--- src/rtl/rotary_pkg.sv ---
// Shared constants for the multi-channel quadrature decoder: count modes,
// the 2-bit {A,B} state encodings and direction helpers.
package rotary_pkg;

    localparam logic MODE_X1 = 1'b0;
    localparam logic MODE_X4 = 1'b1;

    localparam logic [1:0] QS_00 = 2'b00;
    localparam logic [1:0] QS_01 = 2'b01;
    localparam logic [1:0] QS_11 = 2'b11;
    localparam logic [1:0] QS_10 = 2'b10;

    // Forward rotation walks 00 -> 01 -> 11 -> 10 -> 00.
    function automatic logic is_fwd(input logic [1:0] prev_s, input logic [1:0] cur_s);
        return ((prev_s == QS_00) && (cur_s == QS_01)) ||
               ((prev_s == QS_01) && (cur_s == QS_11)) ||
               ((prev_s == QS_11) && (cur_s == QS_10)) ||
               ((prev_s == QS_10) && (cur_s == QS_00));
    endfunction

    function automatic logic is_rev(input logic [1:0] prev_s, input logic [1:0] cur_s);
        return is_fwd(cur_s, prev_s);
    endfunction

endpackage

--- src/rtl/quad_channel.sv ---
// One encoder channel: 2-FF synchronizers, debouncers, quadrature decode,
// registered step pulses and a bounded position counter with sticky error.
module quad_channel
    import rotary_pkg::*;
#(
    parameter int DB_N    = 11,
    parameter int POS_W   = 8,
    parameter int POS_MAX = (1 << POS_W) - 1,
    parameter int WRAP    = 1
) (
    input  logic             clk,
    input  logic             reset_n,
    input  logic             enable,
    input  logic             mode,
    input  logic             a,
    input  logic             b,
    input  logic             clear,
    output logic             right,
    output logic             left,
    output logic [POS_W-1:0] pos,
    output logic             err
);

    localparam logic [POS_W-1:0] PMAX  = POS_W'(POS_MAX);
    localparam logic [POS_W-1:0] PZERO = '0;

    logic [1:0]      sync1;
    logic [1:0]      sync2;
    logic [1:0]      db;
    logic [DB_N-1:0] db_cnt [2];

    logic [1:0] prev;
    logic       primed;
    logic       active;
    logic       changed;
    logic       illegal;
    logic       step_r;
    logic       step_l;

    // Bit 1 carries A, bit 0 carries B, so db is directly the {A,B} state.
    always_ff @(posedge clk) begin
        if (!reset_n) begin
            sync1 <= 2'b00;
            sync2 <= 2'b00;
        end else begin
            sync1 <= {a, b};
            sync2 <= sync1;
        end
    end

    // A level is accepted only after 2^DB_N consecutive differing samples.
    always_ff @(posedge clk) begin
        if (!reset_n) begin
            db <= 2'b00;
            for (int i = 0; i < 2; i++) begin
                db_cnt[i] <= '0;
            end
        end else begin
            for (int i = 0; i < 2; i++) begin
                if (sync2[i] != db[i]) begin
                    if (&db_cnt[i]) begin
                        db[i]     <= sync2[i];
                        db_cnt[i] <= '0;
                    end else begin
                        db_cnt[i] <= db_cnt[i] + DB_N'(1);
                    end
                end else begin
                    db_cnt[i] <= '0;
                end
            end
        end
    end

    assign active  = enable && primed;
    assign changed = (db != prev);
    assign illegal = active && ((db ^ prev) == 2'b11);

    always_comb begin
        step_r = 1'b0;
        step_l = 1'b0;
        if (active && changed && !illegal) begin
            if (mode == MODE_X4) begin
                step_r = is_fwd(prev, db);
                step_l = is_rev(prev, db);
            end else begin
                step_r = (prev == QS_10) && (db == QS_00);
                step_l = (prev == QS_01) && (db == QS_00);
            end
        end
    end

    function automatic logic [POS_W-1:0] pos_inc(input logic [POS_W-1:0] p);
        if (p == PMAX) begin
            return (WRAP != 0) ? PZERO : PMAX;
        end
        return p + POS_W'(1);
    endfunction

    function automatic logic [POS_W-1:0] pos_dec(input logic [POS_W-1:0] p);
        if (p == PZERO) begin
            return (WRAP != 0) ? PMAX : PZERO;
        end
        return p - POS_W'(1);
    endfunction

    // Dropping enable un-primes the channel so re-enabling just re-learns prev.
    always_ff @(posedge clk) begin
        if (!reset_n) begin
            prev   <= 2'b00;
            primed <= 1'b0;
            right  <= 1'b0;
            left   <= 1'b0;
            pos    <= '0;
            err    <= 1'b0;
        end else begin
            right <= step_r;
            left  <= step_l;

            if (!enable) begin
                primed <= 1'b0;
            end else if (!primed) begin
                prev   <= db;
                primed <= 1'b1;
            end else if (changed) begin
                prev <= db;
            end

            if (clear) begin
                pos <= '0;
                err <= 1'b0;
            end else begin
                if (illegal) begin
                    err <= 1'b1;
                end
                if (step_r) begin
                    pos <= pos_inc(pos);
                end else if (step_l) begin
                    pos <= pos_dec(pos);
                end
            end
        end
    end

endmodule

--- src/rtl/rotary_decoder_mc.sv ---
// Multi-channel rotary encoder decoder: CH independent quad_channel slices
// sharing clock, reset, enable and count mode.
module rotary_decoder_mc
    import rotary_pkg::*;
#(
    parameter int CH      = 2,
    parameter int DB_N    = 11,
    parameter int POS_W   = 8,
    parameter int POS_MAX = (1 << POS_W) - 1,
    parameter int WRAP    = 1
) (
    input  logic                clk,
    input  logic                reset_n,
    input  logic                enable,
    input  logic                mode,
    input  logic [CH-1:0]       a,
    input  logic [CH-1:0]       b,
    input  logic [CH-1:0]       clear,
    output logic [CH-1:0]       right,
    output logic [CH-1:0]       left,
    output logic [CH*POS_W-1:0] pos,
    output logic [CH-1:0]       err
);

    for (genvar i = 0; i < CH; i++) begin : g_ch
        quad_channel #(
            .DB_N    (DB_N),
            .POS_W   (POS_W),
            .POS_MAX (POS_MAX),
            .WRAP    (WRAP)
        ) u_ch (
            .clk     (clk),
            .reset_n (reset_n),
            .enable  (enable),
            .mode    (mode),
            .a       (a[i]),
            .b       (b[i]),
            .clear   (clear[i]),
            .right   (right[i]),
            .left    (left[i]),
            .pos     (pos[i*POS_W +: POS_W]),
            .err     (err[i])
        );
    end

endmodule

--- config.mk ---
export PLATFORM = ihp-sg13g2
export DESIGN_NAME = rotary_decoder_mc
export DESIGN_NICKNAME = d
export VERILOG_FILES = /design/src/rtl/rotary_pkg.sv /design/src/rtl/quad_channel.sv /design/src/rtl/rotary_decoder_mc.sv
export SDC_FILE = /design/constraint.sdc
export NUM_CORES = 1
export LEC_CHECK = 0
export BUFFER_PORTS_ARGS = -buffer_cell sg13g2_buf_2
export CORE_MARGIN = 35
export CORE_UTILIZATION = 55
export CTS_CLUSTER_SIZE = 7
export DETAILED_ROUTE_END_ITERATION = 12
export PLACE_DENSITY = 0.76
export SYNTH_ARGS = -nofsm -noshare
export SYNTH_HDL_FRONTEND = slang
export SYNTH_SLANG_ARGS = --single-unit
--- constraint.sdc ---
create_clock -name clk -period 3 [get_ports clk]
set_clock_uncertainty 0.1 [all_clocks]
set_input_delay 0.15 -clock clk [delete_from_list [all_inputs] [get_ports clk]]
set_output_delay 0.15 -clock clk [all_outputs]
set_load 0.01 [all_outputs]
Word-level counts from Yosys, hierarchy flattened

Memories as Yosys holds them, arrays and structs flattened.
Cells that the tools add are included.

Input bits: 10
Memory bits (read-only): 0
Register bits after elaboration: 39
Memories: 2
Word-level logic and storage cells: 225
RAM bits: 44
Output and inout bits: 22
Latch bits: 0

Memories:

| name                | depth | width | read ports | clocked after memory_dff | wr ports | line               | text |
|---|---|---|---|---|---|---|---|
| g_ch[0].u_ch.db_cnt | 2     | 11    | 2          | 0                        | 2        | quad_channel.sv:30 | `logic [DB_N-1:0] db_cnt [2];` |
| g_ch[1].u_ch.db_cnt | 2     | 11    | 2          | 0                        | 2        | quad_channel.sv:30 |  |

Order comparisons: 0
Multiply operators: 0
Shift-type cells: 0
Add/sub/neg operators: 8
Multiplexer cells: 100
Reductions and logical operators: 57
Div/mod/pow operators: 0
Equality and inequality tests: 24
Bitwise logic cells: 15

Operators with widths:

| cell                                                 | count |
|---|---|
| two-way mux 11 bit                                   | 12 |
| two-way mux 8 bit                                    | 12 |
| two-way mux 1 bit                                    | 72 |
| AND reduction 12 bit                                 | 4 |
| adder 11 x 1 -> 11 bit (second input constant)       | 4 |
| AND reduction 11 bit                                 | 4 |
| logical AND 1 bit                                    | 23 |
| equality test 2 bit (second input constant)          | 10 |
| adder 8 x 1 -> 8 bit (second input constant)         | 2 |
| equality test 8 bit (second input constant)          | 2 |
| logical NOT 8 bit                                    | 2 |
| subtractor 8 x 1 -> 8 bit (second input constant)    | 2 |
| logical OR 1 bit                                     | 12 |
| bitwise OR 1 bit                                     | 12 |
| equality test 2 x 1 -> 1 bit (second input constant) | 4 |
| logical NOT 2 bit                                    | 4 |
| two-way mux 2 bit                                    | 4 |
| != test 1 bit                                        | 4 |
| != test 2 bit                                        | 2 |
| != test 2 bit (second input constant)                | 2 |
| AND reduction 2 bit                                  | 2 |
| nonzero test 2 bit                                   | 2 |
| OR reduction 2 bit                                   | 2 |
| bitwise XOR 2 bit                                    | 2 |
| other kinds (2)                                      | 3 |

Longest topological paths before layout

Depth in word-level cells: 14
Depth in mapped cells: 9
Depth with buffers taken out: 6

Cells and area by module

From an unflattened synthesis, not the netlist that was laid out.

Cells, all modules: 433
Area, all modules: 7736.4 sq um

Modules (own cells, without submodules):

| module                       | area each (sq um) | seq. area each (sq um) | cells each | instances |
|---|---|---|---|---|
| quad_channel at g_ch[0].u_ch | 3884.5            | 2057.5                 | 219        | 1 |
| quad_channel at g_ch[1].u_ch | 3851.9            | 2057.5                 | 214        | 1 |

Least setup slack after synthesis

OpenSTA, ideal clock, no wires.

Path type: register to register
Start: register g_ch[1].u_ch.db[1]
End: register g_ch[1].u_ch.pos[7]
Arrival time: 1.157 ns
Path slack: 1.622 ns
Period minus slack after synthesis: 1.378 ns
Cell stages (with the launch flop): 9
Buffers on the path: 2
Setup time: 0.122 ns
Cell sequence: dfrbpq_1 > buf_2 > nor2b_1 > nand4_1 > nand3_1 > buf_2 > a22oi_1 > nor3_1 > mux2_1

Cells in the longest elaborated chain, start to end: 8
Elaborated cells between the ends (all ways): 31

Ends and longest elaborated chain:

| what                                                    | line                                                   | text |
|---|---|---|
| from (decl)                                             | quad_channel.sv:29                                     | `logic [1:0] db;` |
| from (signal, indexed assignment)                       | quad_channel.sv:62                                     | `db[i] <= sync2[i];` |
| equality test 2 x 1 -> 1 bit (tied with other cells)    | rotary_pkg.sv:15, rotary_pkg.sv:16                     |  |
| logical AND 1 bit (on tied branches)                    | rotary_pkg.sv:15, quad_channel.sv:87, rotary_pkg.sv:16 |  |
| logical OR 1 bit                                        | rotary_pkg.sv:15                                       | `return ((prev_s == QS_00) && (cur_s == QS_01)) \|\|` |
| logical OR 1 bit                                        | rotary_pkg.sv:16                                       | `((prev_s == QS_01) && (cur_s == QS_11)) \|\|` |
| logical OR 1 bit                                        | rotary_pkg.sv:17                                       | `((prev_s == QS_11) && (cur_s == QS_10)) \|\|` |
| two-way mux 1 bit                                       | quad_channel.sv:82                                     | `if (mode == MODE_X4) begin` |
| two-way mux 1 bit                                       | quad_channel.sv:81                                     | `if (active && changed && !illegal) begin` |
| two-way mux 8 bit or nonzero test 2 bit (tied branches) | n/a                                                    |  |
| to (signal assigned)                                    | quad_channel.sv:136                                    | `pos <= pos_inc(pos);` |
| to (signal assigned)                                    | quad_channel.sv:138                                    | `pos <= pos_dec(pos);` |
| to (decl)                                               | quad_channel.sv:20                                     | `output logic [POS_W-1:0] pos,` |

Parallel ways exist; a longest one is shown, timed or not.
A chain may end at the register's enable or synchronous reset.

Final worst setup path

Start: register g_ch[1].u_ch.prev[1]
End: register g_ch[1].u_ch.pos[6]

Cells in the longest elaborated chain, start to end: 8
Elaborated cells between the ends (all ways): 31

Ends and longest elaborated chain:

| what                                                    | line                                                   | text |
|---|---|---|
| from (decl)                                             | quad_channel.sv:32                                     | `logic [1:0] prev;` |
| from (signal assigned)                                  | quad_channel.sv:109                                    | `prev <= 2'b00;` |
| from (signal assigned)                                  | quad_channel.sv:122                                    | `prev <= db;` |
| from (signal assigned)                                  | quad_channel.sv:125                                    | `prev <= db;` |
| equality test 2 x 1 -> 1 bit (tied with other cells)    | rotary_pkg.sv:15, rotary_pkg.sv:16, quad_channel.sv:87 |  |
| logical AND 1 bit (on tied branches)                    | rotary_pkg.sv:16, rotary_pkg.sv:15, quad_channel.sv:87 |  |
| logical OR 1 bit                                        | rotary_pkg.sv:15                                       |  |
| logical OR 1 bit                                        | rotary_pkg.sv:16                                       |  |
| logical OR 1 bit                                        | rotary_pkg.sv:17                                       |  |
| two-way mux 1 bit                                       | quad_channel.sv:82                                     |  |
| two-way mux 1 bit                                       | quad_channel.sv:81                                     |  |
| two-way mux 8 bit or nonzero test 2 bit (tied branches) | n/a                                                    |  |

Parallel ways exist; a longest one is shown, timed or not.

==> impl_results.rst <==
.. list-table::
   :header-rows: 1

   * - Metric
     - Value
   * - Number of placed I/O pins
     - 32
   * - Worst min-delay path class
     - primary input to register
   * - Htree depth
     - 4
   * - Vias per cell
     - 5.45
   * - Effective utilization at floorplan
     - 57.2%
   * - Element type at the critical path start
     - register
   * - CP bufs+invs
     - 1
   * - Global-route wire length before repair
     - 20,100 um
   * - Longest Clk Path Bufs
     - 2
   * - Horizontal die dimension
     - 191 um
   * - Total Wirelength
     - 12,300 um
   * - Synthesized area per cell
     - 16.7 um^2
   * - Area of the placeable core
     - 14,200 um^2
   * - Final total negative setup slack
     - 0 ns
   * - Antenna violations before repair
     - 0
   * - Pin count of the biggest net entering global routing
     - 17
   * - Power density over the cells
     - 241 nW/um^2
   * - Later-pin clock latency in the skew report
     - 0.33 ns
   * - Number of max-capacitance violations reported
     - 0
   * - Worst Setup End Kind
     - register
   * - First-pass iteration count of the detailed router
     - 4
   * - Reg-to-reg setup timing slack
     - 1.37 ns
   * - Count of port buffers added during placement
     - 31
   * - Routed WL per cell
     - 19.9 um
   * - Largest fanout of any net on the critical path
     - 7
   * - Top FF cell, synth
     - dfrbpq_1
   * - Peak per-stage delay on the critical path
     - 0.22 ns
   * - Top-area cell type share of the netlist area
     - 50.1%
   * - Count of antenna diodes in the layout
     - 0
   * - Area added between synthesis and finish
     - 15.6%
   * - Violations in the final reports
     - fanout limit
   * - RSZ-0062 raised after global routing
     - no
   * - Number of setup violations in the final report
     - 0
   * - Largest voltage drop on the vdd net
     - 4260 uV
   * - Final hold violation count
     - 0
   * - Number of setup buffers added after CTS
     - 0
   * - Number of sinks on the clock net
     - 83
   * - Pre-CTS worst setup slack
     - 1.39 ns
   * - Ratio of cells with drive above 1 in the final layout
     - 9.39%
   * - Period minus WS final
     - 1.63 ns
   * - Total number of placement rows
     - 31
   * - Floorplan die area
     - 36,600 um^2
   * - Worst slew margin relative to its limit
     - 85.1%
   * - Height of the chip
     - 191 um
   * - Max-fanout violation count
     - 1
   * - Combined area of the multi-input logic cells
     - 3610 um^2
   * - Estimated wirelength of the detail-placed design
     - 9330 um
   * - Filler cell count
     - 690
   * - Via count of the first global-routing pass
     - 3,352
   * - Static Leak
     - 0.344 uW
   * - Delay-heaviest family, CP
     - simple AND/OR/NAND/NOR gates
   * - Placer's final routability congestion estimate
     - 0.478
   * - Worst-path cell with the longest stage delay
     - dfrbpq_1
   * - Worst Path Class, Setup
     - register to register
   * - Clock transition time at the flip-flop clock pins of the worst setup and hold paths
     - 0.04 ns
   * - Final Worst Setup Slack
     - 1.37 ns
   * - Minimum hold slack
     - 0.0457 ns
   * - Number of placed cells counting well taps
     - 580
   * - Warnings from Yosys
     - 1
   * - Netlist area before placement
     - 8110 um^2
   * - Crit path DAT
     - 1.74 ns
   * - Number of distinct library cells after synthesis
     - 37
   * - Part of the Yosys area used for sequential elements
     - 50.1%
   * - CTS tree
     - done
   * - Achievable Freq
     - 613 MHz
   * - Yosys reg bits
     - 83
   * - Cells after synthesis
     - 486
   * - Dominant cells by area after synthesis
     - dfrbpq_1 50%, nor2_1 6.5%, xnor2_1 5.2%
   * - Biggest area consumer among synthesized cells
     - dfrbpq_1
   * - Vias
     - 3,366
   * - Post-DRT Antenna Nets
     - 0
   * - Clock tree root buffer cell
     - buf_4
   * - CP Data Required Time
     - 3.10 ns
   * - Ordered list of cells on the worst path
     - buf_1 > xnor2_1 > nand4_1 > nand3b_1 > o21ai_1 > or3_1 > a21oi_1
   * - Period utilization
     - 54.4%
   * - Library cell with the highest instance count after synthesis
     - dfrbpq_1
   * - Final cell count without fillers
     - 618
   * - Overall fraction of global-route tracks in use
     - 4.58%
   * - Leftover overflow at the end of global routing
     - 0
   * - Outcome
     - complete, but fails checks
   * - NumNets Final
     - 617
   * - Number of buffers created by CTS
     - 17
   * - Number of tap cells added at floorplan
     - 0
   * - Max Transition Viols Final
     - 0
   * - Pin slew with the least headroom to its limit
     - 0.374 ns
   * - Residual DRC count
     - 0
   * - Sequential Area
     - 4070 um^2
   * - Starting DRT DRC Count
     - 115
   * - Commonest cells in the netlist
     - 83 x dfrbpq_1, 73 x nor2_1, 34 x nand2_1, 29 x xnor2_1, 27 x xor2_1
## per-stage QoR
step                area, um^2  total power, uW  utilization, %
detailed placement        8780             1560            62.0
CTS                       9380             2270            66.1
floorplan                 8710             1550               -
finish                    9380             2260            66.1
global route              9380             2320            66.1
global placement          8780             1560            62.0
## metal layers
layer / routed length, um / up-vias / GRT usage [%] / part of all wire [%]
Metal1: - / 1851 / - / -
Metal2: 6860 / 1451 / 12.0 / 56
Metal3: 5120 / 64 / 6.89 / 42
Metal4: 315 / 0 / 0 / 2.6
Metal5: 0 / - / 0 / 0
## placed cells by master, fill, tap and decap left out, types with 3 or more instances in the layout
| cell | count |
|---|---|
| a221oi_1 | 3 |
| and3_1 | 8 |
| tiehi | 83 |
| inv_1 | 29 |
| buf_1 | 18 |
| dfrbpq_1 | 83 |
| buf_2 | 31 |
| a21oi_1 | 24 |
| nor2_1 | 73 |
| and4_1 | 9 |
| xnor2_1 | 29 |
| xor2_1 | 27 |
| nand4_1 | 11 |
| or3_1 | 8 |
| nand2_1 | 34 |
| and2_1 | 19 |
| or2_1 | 4 |
| nor3_2 | 3 |
| nand2b_1 | 18 |
| buf_8 | 16 |
| a22oi_1 | 8 |
| nand3_1 | 21 |
| or3_2 | 3 |
| dlygate4sd3_1 | 8 |
| mux2_1 | 8 |
| nor3_1 | 10 |
| nor4_1 | 3 |
| nor2b_1 | 7 |
| o21ai_1 | 11 |
## report_power, final
part / switching [uW] / total, uW / internal, uW
clock: 291 / 706 / 415
combinational: 28.6 / 44.3 / 15.7
sequential: 2.83 / 1510 / 1500
total: 322 / 2260 / 1930
## cell families after synthesis
family	Yosys count	synth area share (%)
other	1	0.0895
xor gates and xnor gates	56	10.0
and+or+nand+nor	236	26.4
AOI/OAI and AO/OA	48	5.86
muxes	9	2.26
DFF	83	50.1
buffers and inverters	53	5.21
## final cells by class
type | count | share of cell area (%)
sequential | 83 | 43.4
multi-input combinational | 349 | 38.6
tie | 83 | 6.43
timing repair buffer | 57 | 5.79
clock buffer | 17 | 4.18
inverter | 16 | 0.929
clock inverter | 13 | 0.755
## sequential cells by signal, indices dropped and copies added, names as in the netlist
name	flops
g_ch.u_ch.db	4
g_ch.u_ch.db_cnt	44
g_ch.u_ch.err	2
g_ch.u_ch.left	2
g_ch.u_ch.pos	16
g_ch.u_ch.prev	4
g_ch.u_ch.primed	1
g_ch.u_ch.right	2
g_ch.u_ch.sync1	4
g_ch.u_ch.sync2	4
## worst paths after layout
kind | startpoint | endpoint | cells after the start
max | g_ch[1].u_ch.prev[1]$_SDFFE_PN0P_ | g_ch[1].u_ch.pos[6]$_SDFFE_PP0P_ | 7
min reg2reg | g_ch[0].u_ch.sync1[1]$_SDFF_PN0_ | g_ch[0].u_ch.sync2[1]$_SDFF_PN0_ | 1
max reg2reg | g_ch[1].u_ch.prev[1]$_SDFFE_PN0P_ | g_ch[1].u_ch.pos[6]$_SDFFE_PP0P_ | 7
min | mode | g_ch[0].u_ch.pos[7]$_SDFFE_PP0P_ | 5
## what timing repair did
action	CTS	global route
gates resized for setup	0	0
hold buffers	8	0
endpoints found under the hold margin	20	0
## worst min-delay path, cell delays in order
cell and delay, ns:
buf_2 0.08, a21oi_1 0.05, nor3_1 0.06, nand3_1 0.05, nand2b_1 0.06
Note: power is estimated with default switching activity, not from simulation.
